===== src/rtl/uart_rx_if.sv =====
// Serial line and receive-result bundle for uart_rx.
// master drives the line and consumes results; slave is the receiver.
interface uart_rx_if;
  logic       i_rxSerial;
  logic       i_errorClear;
  logic [7:0] o_rxData;
  logic       o_rxDone;
  logic       o_rxBusy;
  logic       o_frameError;
  logic       o_break;
  logic       o_errorSticky;

  modport master (
    output i_rxSerial, i_errorClear,
    input  o_rxData, o_rxDone, o_rxBusy, o_frameError, o_break, o_errorSticky
  );

  modport slave (
    input  i_rxSerial, i_errorClear,
    output o_rxData, o_rxDone, o_rxBusy, o_frameError, o_break, o_errorSticky
  );
endinterface


===== src/rtl/uart_rx.sv =====
// 8N1 UART receiver: two-flop line sync, mid-bit sampling, framing/break detection.
// Done/frameError/break are registered one-cycle pulses in the cycle after the stop sample.
module uart_rx #(
  parameter int CLOCKS_PER_BIT = 1000
) (
  input  logic     i_clock,
  input  logic     i_resetN,
  uart_rx_if.slave rx
);
  if (CLOCKS_PER_BIT < 4) begin : g_bad_param
    $error("uart_rx: CLOCKS_PER_BIT must be at least 4");
  end

  localparam int CNT_W = $clog2(CLOCKS_PER_BIT);
  localparam logic [CNT_W-1:0] HALF_BIT = CNT_W'(CLOCKS_PER_BIT / 2);
  localparam logic [CNT_W-1:0] LAST_CNT = CNT_W'(CLOCKS_PER_BIT - 1);

  typedef enum logic [2:0] {
    IDLE,
    START,
    DATA,
    STOP,
    WAIT_IDLE
  } state_e;

  // Assertion is immediate; release is retimed onto i_clock.
  logic [1:0] rst_sync_q;
  logic       rst_n;

  always_ff @(posedge i_clock or negedge i_resetN) begin
    if (!i_resetN) begin
      rst_sync_q <= 2'b00;
    end else begin
      rst_sync_q <= {rst_sync_q[0], 1'b1};
    end
  end

  assign rst_n = rst_sync_q[1];

  logic [1:0] sync_q;
  logic       rx_sync;

  always_ff @(posedge i_clock or negedge rst_n) begin
    if (!rst_n) begin
      sync_q <= 2'b11;
    end else begin
      sync_q <= {sync_q[0], rx.i_rxSerial};
    end
  end

  assign rx_sync = sync_q[1];

  state_e           state_q;
  logic [CNT_W-1:0] cnt_q;
  logic [2:0]       idx_q;
  logic [7:0]       shift_q;
  logic [7:0]       data_q;
  logic             done_q;
  logic             busy_q;
  logic             ferr_q;
  logic             brk_q;
  logic             sticky_q;

  always_ff @(posedge i_clock or negedge rst_n) begin
    if (!rst_n) begin
      state_q  <= IDLE;
      cnt_q    <= '0;
      idx_q    <= '0;
      shift_q  <= '0;
      data_q   <= '0;
      done_q   <= 1'b0;
      busy_q   <= 1'b0;
      ferr_q   <= 1'b0;
      brk_q    <= 1'b0;
      sticky_q <= 1'b0;
    end else begin
      done_q <= 1'b0;
      ferr_q <= 1'b0;
      brk_q  <= 1'b0;
      // A framing error later in this block overrides the clear.
      if (rx.i_errorClear) begin
        sticky_q <= 1'b0;
      end

      case (state_q)
        IDLE: begin
          cnt_q <= '0;
          if (!rx_sync) begin
            state_q <= START;
            busy_q  <= 1'b1;
          end
        end

        START: begin
          cnt_q <= cnt_q + CNT_W'(1);
          if (cnt_q == HALF_BIT) begin
            cnt_q <= '0;
            idx_q <= '0;
            if (rx_sync) begin
              state_q <= IDLE;
              busy_q  <= 1'b0;
            end else begin
              state_q <= DATA;
            end
          end
        end

        DATA: begin
          cnt_q <= cnt_q + CNT_W'(1);
          if (cnt_q == LAST_CNT) begin
            cnt_q          <= '0;
            shift_q[idx_q] <= rx_sync;
            idx_q          <= idx_q + 3'd1;
            if (idx_q == 3'd7) begin
              state_q <= STOP;
            end
          end
        end

        STOP: begin
          cnt_q <= cnt_q + CNT_W'(1);
          if (cnt_q == LAST_CNT) begin
            cnt_q <= '0;
            if (rx_sync) begin
              data_q  <= shift_q;
              done_q  <= 1'b1;
              state_q <= IDLE;
              busy_q  <= 1'b0;
            end else begin
              ferr_q   <= 1'b1;
              brk_q    <= (shift_q == 8'h00);
              sticky_q <= 1'b1;
              state_q  <= WAIT_IDLE;
            end
          end
        end

        WAIT_IDLE: begin
          cnt_q <= '0;
          if (rx_sync) begin
            state_q <= IDLE;
            busy_q  <= 1'b0;
          end
        end

        default: begin
          state_q <= IDLE;
          cnt_q   <= '0;
          busy_q  <= 1'b0;
        end
      endcase
    end
  end

  assign rx.o_rxData      = data_q;
  assign rx.o_rxDone      = done_q;
  assign rx.o_rxBusy      = busy_q;
  assign rx.o_frameError  = ferr_q;
  assign rx.o_break       = brk_q;
  assign rx.o_errorSticky = sticky_q;
endmodule


===== src/flat_wrapper.sv =====
// flat-port wrapper written by rule: the top's interface ports become plain ports
module uart_rx_flat 
#(
  parameter int CLOCKS_PER_BIT = 1000
)
  (i_clock, i_resetN, rx_i_rxSerial, rx_i_errorClear, rx_o_rxData, rx_o_rxDone, rx_o_rxBusy, rx_o_frameError, rx_o_break, rx_o_errorSticky);
  uart_rx_if rx_i ();
  input  logic i_clock;
  input  logic i_resetN;
  input wire logic [$bits(rx_i.i_rxSerial)-1:0] rx_i_rxSerial;
  input wire logic [$bits(rx_i.i_errorClear)-1:0] rx_i_errorClear;
  output wire logic [$bits(rx_i.o_rxData)-1:0] rx_o_rxData;
  output wire logic [$bits(rx_i.o_rxDone)-1:0] rx_o_rxDone;
  output wire logic [$bits(rx_i.o_rxBusy)-1:0] rx_o_rxBusy;
  output wire logic [$bits(rx_i.o_frameError)-1:0] rx_o_frameError;
  output wire logic [$bits(rx_i.o_break)-1:0] rx_o_break;
  output wire logic [$bits(rx_i.o_errorSticky)-1:0] rx_o_errorSticky;
  assign rx_i.i_rxSerial = rx_i_rxSerial;
  assign rx_i.i_errorClear = rx_i_errorClear;
  assign rx_o_rxData = rx_i.o_rxData;
  assign rx_o_rxDone = rx_i.o_rxDone;
  assign rx_o_rxBusy = rx_i.o_rxBusy;
  assign rx_o_frameError = rx_i.o_frameError;
  assign rx_o_break = rx_i.o_break;
  assign rx_o_errorSticky = rx_i.o_errorSticky;
  uart_rx #(.CLOCKS_PER_BIT(CLOCKS_PER_BIT)) u_core (.i_clock(i_clock), .i_resetN(i_resetN), .rx(rx_i));
endmodule

===== config.mk =====
export PLATFORM = asap7
export DESIGN_NAME = uart_rx_flat
export DESIGN_NICKNAME = d
export VERILOG_FILES = /design/src/rtl/uart_rx_if.sv /design/src/rtl/uart_rx.sv /design/src/flat_wrapper.sv
export SDC_FILE = /design/constraint.sdc
export NUM_CORES = 1
export LEC_CHECK = 0
export CAP_MARGIN = 20
export CORE_MARGIN = 0.75
export CORE_UTILIZATION = 35
export CORNER = BC
export DETAILED_ROUTE_END_ITERATION = 8
export DONT_BUFFER_PORTS = 1
export HOLD_SLACK_MARGIN = 2.0
export SLEW_MARGIN = 25
export SYNTH_ARGS = -nofsm -noshare
export SYNTH_HDL_FRONTEND = slang
export SYNTH_SLANG_ARGS = --single-unit

===== constraint.sdc =====
# times in ps, capacitances in fF
create_clock -name i_clock -period 476 [get_ports i_clock]
set_input_delay 95.2 -clock i_clock [delete_from_list [all_inputs] [get_ports i_clock]]
set_output_delay 95.2 -clock i_clock [all_outputs]
set_load 1 [all_outputs]

=== Word-level counts from Yosys, hierarchy flattened ===
Index checks and enable logic that the tools add are counted.

* Memories kept: 0
* Output and inout port bits: 13
* Word-level logic and storage cells: 76
* Latch bits: 0
* Bits in read-only memories: 0
* RAM bits: 0
* Bits in registers: 41
* Input bits: 4

* $add $sub $neg: 2
* Shifts and indexed selects: 0
* Multipliers: 0
* Bitwise operators: 1
* Multiplexer cells: 36
* Eq/ne operators: 13
* $lt $le $gt $ge: 2
* Reductions and logical operators: 10
* Divide/modulo/power cells: 0

{| class="wikitable"
|+ Operators by type and width
! cell !! count
|-
| 3-bit 2-to-1 mux || 9
|-
| 10-bit 2-to-1 mux || 2
|-
| 10-bit one-hot mux with 2 select lines || 1
|-
| 1-bit 2-to-1 mux || 18
|-
| 3-bit one-hot mux with 5 select lines || 1
|-
| 10-bit by 1-bit adder with 10-bit output, second input constant || 1
|-
| 10-bit equality test, second input constant || 1
|-
| 10-bit by 9-bit equality test with 1-bit output, second input constant || 1
|-
| 2-bit by 1-bit != test with 1-bit output, second input constant || 5
|-
| 8-bit bitwise mux || 1
|-
| 8-bit logical NOT || 1
|-
| 3-bit by 2-bit equality test with 1-bit output, second input constant || 2
|-
| 3-bit equality test, second input constant || 2
|-
| 3-bit one-hot mux with 2 select lines || 1
|-
| 3-bit AND reduction || 2
|-
| 6-bit AND reduction || 1
|-
| 1-bit one-hot mux with 5 select lines || 1
|-
| 3-bit by 4-bit < comparator with 1-bit output, second input constant || 1
|-
| 4-bit AND reduction || 1
|-
| 3-bit by 1-bit adder with 3-bit output, second input constant || 1
|-
| 1-bit demux with 3-bit select || 1
|-
| 3-bit by 1-bit equality test with 1-bit output, second input constant || 1
|-
| 3-bit by 1-bit >= comparator with 1-bit output, second input constant || 1
|-
| 3-bit logical NOT || 1
|-
| 7 further kinds || 7
|}

=== Longest topological paths before layout ===
Gate-level depths: netlist (run 1).

* Depth after elaboration: 5
* Gate-level depth with buffers: 7
* Gate-level depth less buffers: 5

=== Least setup slack after synthesis (run 1) ===
OpenSTA, ideal clock, no wires.

* Path type: register to register
* From: register u_core.cnt_q[5]
* To: register u_core.shift_q[3]
* Cell stages (with the launch flop): 8
* Buffers on the path: 2
* Period minus slack after synthesis: 202.9 ps
* Slack: 273.1 ps
* Library setup time: 14.7 ps
* Arrival: 188.2 ps
* Required time: 461.3 ps
* Cell sequence: DFFASRHQNx1 > OR4x1 > OR3x1 > BUFx6f > BUFx6f > OR5x1 > NAND2x1 > OA21x2

* Longest elaborated chain between the ends: 2

{| class="wikitable"
|+ RTL lines
! item !! line !! text
|-
| start, declared || uart_rx.sv:54 || <nowiki>logic [CNT_W-1:0] cnt_q;</nowiki>
|-
| start signal, assigned || uart_rx.sv:95 || <nowiki>cnt_q <= cnt_q + CNT_W'(1);</nowiki>
|-
| start signal, assigned || uart_rx.sv:109 || <nowiki>cnt_q <= cnt_q + CNT_W'(1);</nowiki>
|-
| start signal, assigned || uart_rx.sv:121 || <nowiki>cnt_q <= cnt_q + CNT_W'(1);</nowiki>
|-
| 10-bit equality test || uart_rx.sv:110 || <nowiki>if (cnt_q == LAST_CNT) begin</nowiki>
|-
| 2-bit AND reduction (no source line) || n/a ||
|-
| end signal, assigned by index || uart_rx.sv:112 || <nowiki>shift_q[idx_q] <= rx_sync;</nowiki>
|-
| end, declared || uart_rx.sv:56 || <nowiki>logic [7:0] shift_q;</nowiki>
|}

No other way between the ends.
A chain may end at the register's enable or synchronous reset.

=== Final worst setup path (run 1) ===
* From: register u_core.cnt_q[5]
* To: register u_core.data_q[1] (netlist: u_core.rx.o_rxData[1])

* Longest elaborated chain between the ends: 2

{| class="wikitable"
|+ RTL lines
! item !! line !! text
|-
| 10-bit equality test || uart_rx.sv:122 || <nowiki>if (cnt_q == LAST_CNT) begin</nowiki>
|-
| 3-bit AND reduction (no source line) || n/a ||
|-
| end signal, assigned || uart_rx.sv:125 || <nowiki>data_q <= shift_q;</nowiki>
|-
| end, declared || uart_rx.sv:57 || <nowiki>logic [7:0] data_q;</nowiki>
|}

No other way between the ends.

==> results of run 1 <==
-- placed cells by master, fill, tap and decap left out, types with 2 or more instances in the layout --
master	n
OR2x2	5
OR3x1	13
OA21x2	8
AND3x1	13
OR5x1	5
NAND2x1	13
OR4x1	8
OAI21x1	8
AO21x1	5
AND2x4	3
INVx1	28
NOR2x1	2
AOI21x1	8
AND4x1	3
DFFASRHQNx1	41
BUFx2	6
TIEHIx1	42
XOR2x2	2
AND2x2	16
-- per-layer routing --
layer,vias up,share of wire
M1,706,-
M2,1041,0.44
M3,60,0.47
M4,9,0.060
M5,0,0.020
M6,0,0
M7,-,0
-- cells in the mapped netlist --
cell type    instances  area (µm²)
DFFASRHQNx1         41        15.5
AO22x1               1       0.131
INVx2                1      0.0583
NAND3x1              1       0.160
OR4x2                1       0.117
OR5x1                5       0.583
OAI21x1              8       0.933
AOI21x1              8       0.933
AND3x1              13        1.14
OR2x2                5       0.437
XNOR2x1              1       0.175
NAND2x1             13        1.14
AOI221x1             1       0.204
INVx1               28        1.22
AND2x2              16        1.40
AND2x4               3       0.437
OA21x2               8       0.816
NOR2x1               2       0.175
AOI22x1              1       0.146
BUFx2                3       0.219
AO21x1               5       0.437
BUFx6f               2       0.292
TIEHIx1              1      0.0437
INVx4                1      0.0875
OR3x1               13        1.14
BUFx3                4       0.350
XOR2x2               2       0.321
AND4x1               3       0.306
AO32x1               1       0.117
OR4x1                8       0.816
OA22x2               1       0.146
-- stage by stage --
step	utilization	setup WS [ps]
after CTS	0.398	226
final	0.398	224
after global routing	0.398	217
after detailed placement	0.390	232
after floorplan	-	273
after global placement	0.390	234
-- how the worst max path moves through the flow --
stage / end / cells past startpoint
3_5_place_dp: u_core.rx.o_rxData[1] / 5
3_3_place_gp: u_core.rx.o_rxData[1] / 5
6_report: u_core.rx.o_rxData[1] / 5
2_1_floorplan: u_core.shift_q[3] / 7
4_1_cts: u_core.rx.o_rxData[1] / 5
5_1_grt: u_core.rx.o_rxData[2] / 5
-- critical path, cell delays in order, from the launching register on --
cell and delay, ps:
DFFASRHQNx1 57, OR4x1 30, OR3x1 52, OR4x1 59, AND2x2 26, AOI21x1 9
-- registers in the layout (all words and copies together) (netlist names) --
register                 count
u_core.cnt_q                10
u_core.rx.o_rxData           8
u_core.shift_q               8
u_core.idx_q                 3
u_core.state_q               3
u_core.rst_sync_q            2
u_core.sync_q                2
u_core.rx.o_break            1
u_core.rx.o_errorSticky      1
u_core.rx.o_frameError       1
u_core.rx.o_rxBusy           1
u_core.rx.o_rxDone           1
-- cell families after synthesis --
logic type,after synthesis
xor gates and xnor gates,3
and+or+nand+nor,83
other,1
buffers and inverters,39
AOI/OAI and AO/OA,34
DFF,41
-- cell type report --
class                           count  area [µm²]  share of cell area
Timing Repair Buffer                1      0.0875             0.00260
Inverter                           30        1.37              0.0407
Multi-Input combinational cell    120        12.2               0.362
Sequential cell                    41        15.5               0.461
Clock inverter                      1      0.0729             0.00216
Clock buffer                        7       0.612              0.0182
Tap cell                           68        1.98              0.0588
Tie cell                           42        1.84              0.0545
-- where the power goes --
part           leakage (µW)  switching, µW  internal, µW
Clock              0.000462           43.0          27.5
Sequential          0.00428          0.526          77.2
Combinational        0.0106           6.27         0.854
==> reports/summary.txt, run 1 <==
Clk pin slew, worst setup/hold paths -> 28 ps
Clock Skew -> 3.45 ps
worst rel slew slack -> 0.714
largest net degree at the start of global routing -> 40
Adder-Cell Fraction of Synth Area -> 0
WL M2 -> 201 µm
final period utilization -> 0.529
DRT Pass-1 Iters -> 3
M3 Wirelength -> 214 µm
routed vias -> 1816
Post-DP Area -> 33.0 µm²
startpoint class of the critical path -> flip-flop
CTS Buf Count -> 5
GR Layer Usage M2 -> 0.130
worst reg2reg startpoint -> u_core.cnt_q[5]
Design Area, Final -> 33.7 µm²
# placed instances -> 302
total global routing track utilization -> 0.0531
hold slack -> 31.5 ps
routed length on M4 -> 27 µm
Setup TNS -> 0 ps
mean post-synth cell area -> 0.149 µm²
Max H-tree Level -> 2
Layout area overhead -> 12.3%
total design power -> 155 µW
PwrDens -> 4610 nW/µm²
Die Width -> 10.8 µm
vias in the first global route -> 1634
post-cts resize count -> 0
filler instances -> 429
Ys Warns -> 1
DR WL/cell -> 1.46 µm
Final setup viols -> 0
xor/xnor share of the synthesized area -> 0.0165
Seq/Total Area, Yosys -> 0.518
Overflow after GRT -> 0
min-delay src -> u_core.rst_sync_q[0]
WP data arrival -> 279 ps
DRC viols -> 0
first-pass GRT wire length -> 774 µm
FF-to-FF path depth -> 5
CTS tree -> built
setup repair bufs after CTS -> 0
simple-gate share of the synthesized area -> 0.261
Final Hold Viols -> 0
Top Usage Layer GRT -> M2
Mapped Cells -> 201
RSZ-0062 raised after global routing -> false
r2r endpoint -> u_core.rx.o_rxData[1]
routing usage on M4 -> 0.0179
M3 Usage GRT -> 0.0983
die extent in y -> 10.8 µm
CP startpoint -> u_core.cnt_q[5]
fraction of layout instances using a drive strength above 1 -> 0.194
initial DRC count -> 57
Nets -> 245
Crit. End Element -> flip-flop
min cycle time layout -> 252 ps
Initial Util -> 0.354
status -> finished clean
CTS Hold Buffers Added -> 0
static leakage -> 0.0153 µW
synth unique cells -> 31
worst vdd ir -> 1.65 mV
Via-to-Cell Ratio -> 5.86
clock tree buffer depth -> 2
Die ar. -> 116 µm²
flop2flop setup slack -> 224 ps
hold path depth -> 1
main combinational cell family by area after synthesis -> simple AND/OR/NAND/NOR gates
WP data required -> 503 ps
Mapped Area -> 30.0 µm²
critical path class -> reg -> reg
clock root buffer -> BUFx2
Port Buffers -> 0
min-delay worst type -> reg -> reg
post-synthesis register bit count -> 41
Slew Viols, Final -> 0
critical-path maximum fanout -> 17
Top Ports -> 17
core area -> 84.8 µm²
final non-filler cell total -> 310
ANT cells -> 0
final RePlAce weighted congestion -> 0.530
maxcap violations -> 0
Rows -> 34
worst-margin pin slew -> 91.6 ps
antenna viol nets, final -> 0
Worst Hold End -> u_core.rst_sync_q[1]
dpl hpwl -> 325 µm
CTS sink cnt -> 41
FMAX -> 3.97 GHz
Routed WL -> 452 µm
post-synthesis compound-gate area fraction -> 0.129
worst-skew pair later-pin latency -> 40 ps
Note: power is estimated with default switching activity, not from simulation.
==> run 2, diff against run 1 <==
--- a/config.mk
+++ b/config.mk
@@ -5,6 +5,7 @@
 export SDC_FILE = /design/constraint.sdc
 export NUM_CORES = 1
 export LEC_CHECK = 0
+export ABC_AREA = 1
 export CAP_MARGIN = 20
 export CORE_MARGIN = 0.75
 export CORE_UTILIZATION = 35
==> constraint.sdc (replaced) <==
# times in ps, capacitances in fF
create_clock -name i_clock -period 245 [get_ports i_clock]
set_input_delay 49 -clock i_clock [delete_from_list [all_inputs] [get_ports i_clock]]
set_output_delay 49 -clock i_clock [all_outputs]
set_load 1 [all_outputs]
==> reports/summary.txt, run 2 <==
status -> finished clean
# placed instances -> 367 (+22%)
initial DRC count -> 33 (-42%)
highest-count cells in the layout ignoring fill and taps -> INVx1, TIEHIx1, DFFASRHQNx1, NOR2x1, NAND2x1
Most used DFF post-synth -> DFFASRHQNx1
final non-filler cell total -> 378 (+22%)
Reg power frac -> 0.492 (-0.008)
worst-margin pin slew -> 63.9 ps (-27.7 ps)
slowest CP cell -> DFFASRHQNx1
CTS sink cnt -> 41 (unchanged)
Core Util, Final -> 0.399 (+0.000915)
top cell type's share of synthesized area -> 0.440 (-0.0781)
Crit. End Element -> flip-flop
routed vias -> 2109 (+16%)
final period utilization -> 0.866 (+0.337)
CTS tree -> built
simple-gate share of the synthesized area -> 0.324 (+0.0628)
vias in the first global route -> 1941 (+19%)
post-cts resize count -> 0 (unchanged)
antenna viol nets, final -> 0 (unchanged)
dpl hpwl -> 415 µm (+28%)
Via-to-Cell Ratio -> 5.58 (-4.8%)
Layout area overhead -> 13.1%
part of the power in the clock network -> 0.451 (-0.003)
maxcap violations -> 0 (unchanged)
ANT cells -> 0 (unchanged)
max FFs per register -> 10 (unchanged)
RSZ-0062 raised after global routing -> false
Overflow after GRT -> 0 (unchanged)
mean post-synth cell area -> 0.140 µm² (-6.1%)
Die ar. -> 133 µm² (+15%)
critical path class -> reg -> reg
Final Hold Viols -> 0 (unchanged)
top cells by area, synth -> DFFASRHQNx1, NOR2x1, OAI21x1
synth unique cells -> 27 (-13%)
worst vdd ir -> 2.01 mV (+22%)
most common cell after layout, fill and taps aside -> INVx1
first-pass GRT wire length -> 892 µm (+15%)
Slew Viols, Final -> 0 (unchanged)
static leakage -> 0.0183 µW (+20%)
setup repair bufs after CTS -> 0 (unchanged)
worst rel slew slack -> 0.800 (+0.0864)
Routed WL -> 526 µm (+16%)
Port Buffers -> 0 (unchanged)
worst-skew pair later-pin latency -> 41 ps (about the same)
Sw Ratio -> 0.332 (+0.0114)
Async SR Flop Fraction -> 1.00 (unchanged)
Setup TNS -> 0 ps (unchanged)
hold path depth -> 1 (unchanged)
critical-path maximum fanout -> 9 (-8)
design internal power -> 204 µW (+93%)
Clock Skew -> 4.56 ps (+1.11 ps)
main combinational cell family by area after synthesis -> simple AND/OR/NAND/NOR gates
Rows -> 37 (+8.8%)
Die Width -> 11.6 µm (+7.3%)
min cycle time layout -> 212 ps (-39.7 ps)
Seq/Total Area, Yosys -> 0.440 (-0.0781)
Adder-Cell Fraction of Synth Area -> 0 (unchanged)
Mapped Area -> 35.4 µm² (+18%)
post-synthesis register bit count -> 41 (unchanged)
Max H-tree Level -> 2 (unchanged)
Ys Warns -> 1 (unchanged)
min-delay worst type -> in -> reg
DRT Pass-1 Iters -> 2 (-1)
CTS Buf Count -> 5 (unchanged)
DR WL/cell -> 1.39 µm (-4.6%)
FMAX -> 4.71 GHz (+19%)
die extent in y -> 11.6 µm (+7.3%)
cell taking the most area after synthesis -> DFFASRHQNx1
most frequent cell after synthesis -> INVx1
max incr delay on CP -> 65 ps (+6 ps)
clock root buffer -> BUFx2
startpoint class of the critical path -> flip-flop
total design power -> 306 µW (+97%)
fraction of layout instances using a drive strength above 1 -> 0.128 (-0.0659)
core area -> 100 µm² (+18%)
final RePlAce weighted congestion -> 0.555 (+4.5%)
Logic pwr share -> 0.057 (+0.011)
Mapped Cells -> 252 (+25%)
Final setup viols -> 0 (unchanged)
Initial Util -> 0.352 (-0.00178)
clock tree buffer depth -> 2 (unchanged)
WP data required -> 272 ps (-230 ps)
PwrDens -> 7640 nW/µm² (+66%)
post-synthesis compound-gate area fraction -> 0.141 (+0.0123)
largest net degree at the start of global routing -> 40 (unchanged)
critical-path cell list -> INVx2 > AND3x1 > AOI21x1 > NOR2x2 > NOR2x1 > AND2x2
Post-synth top cells -> INVx1, DFFASRHQNx1, NOR2x1
Reg with most FFs -> u_core.cnt_q
sw power -> 101 µW (+100%)
Top Ports -> 17 (unchanged)
DRC viols -> 0 (unchanged)
total global routing track utilization -> 0.0509 (-0.00216)
FF-to-FF path depth -> 6 (+1)
CTS Hold Buffers Added -> 3 (+3)
Clk pin slew, worst setup/hold paths -> 29 ps (about the same)
xor/xnor share of the synthesized area -> 0.0136 (-0.00290)
Nets -> 307 (+25%)
WP data arrival -> 240 ps (-39 ps)
-- run 2: power by group through the flow --
stage / combinational (µW) / sequential (µW) / clock [µW]
after floorplan: 13.9 / 155 / 0
after global placement: 16.1 / 155 / 0
after detailed placement: 16.1 / 155 / 0
after CTS: 17.4 / 150 / 140
after global routing: 18.9 / 151 / 147
final: 17.3 / 150 / 138
-- run 2: worst paths after layout --
| kind | startpoint | end | slack, ps |
|---|---|---|---|
| hold / removal | rx_i_rxSerial | u_core.sync_q[0] | 5 |
| setup / recovery | u_core.cnt_q[4] | u_core.cnt_q[8] | 33 |
| min in group asynchronous | i_resetN | u_core.rst_sync_q[0] | 7 |
| setup reg to reg | u_core.cnt_q[4] | u_core.cnt_q[8] | 33 |
| max in group asynchronous | u_core.rst_sync_q[1] | u_core.sync_q[0] | 163 |
| hold reg to reg | u_core.sync_q[0] | u_core.sync_q[1] | 28 |
-- run 2: routing by layer --
layer | track usage | vias to the layer above | wire length [µm]
M7 | 0 | - | 0
M6 | 0 | 0 | 0
M5 | 0.0117 | 0 | 8
M4 | 0.0170 | 12 | 37
M3 | 0.100 | 82 | 262
M2 | 0.120 | 1164 | 216
M1 | - | 851 | -
-- run 2: worst max-delay path: cells and delay by family (launching register included) --
family	cells	cell delay, ps
AO/OA/AOI/OAI	1	33
buffers and inverters	1	16
flip-flops	1	65
AND/OR/NAND/NOR	4	83
-- run 2: final cells by class --
cell class | count | area, µm²
flip-flops and latches | 41 | 15.5
repair buffers | 7 | 0.627
fillers | 495 | 60.3
multi-input cells | 158 | 16.9
well taps | 74 | 2.16
inverters | 48 | 2.20
clock inverters | 2 | 0.160
clock buffers | 6 | 0.539
tie cells | 42 | 1.84
-- run 2: per-stage QoR --
stage	setup WS, ps	instance area [µm²]	hold WS, ps
after floorplan	51.4	37.1	30.8
after global placement	39.5	39.1	31.2
after detailed placement	37.1	39.1	31.4
after CTS	32.6	40.0	4.23
after global routing	22.5	40.0	2.36
final	32.9	40.0	4.66
-- run 2: cell families after synthesis --
logic type	count (synthesis)
flops	41
simple gates	111
buf+inv	52
compound gates	44
other cells	1
xor+xnor	3
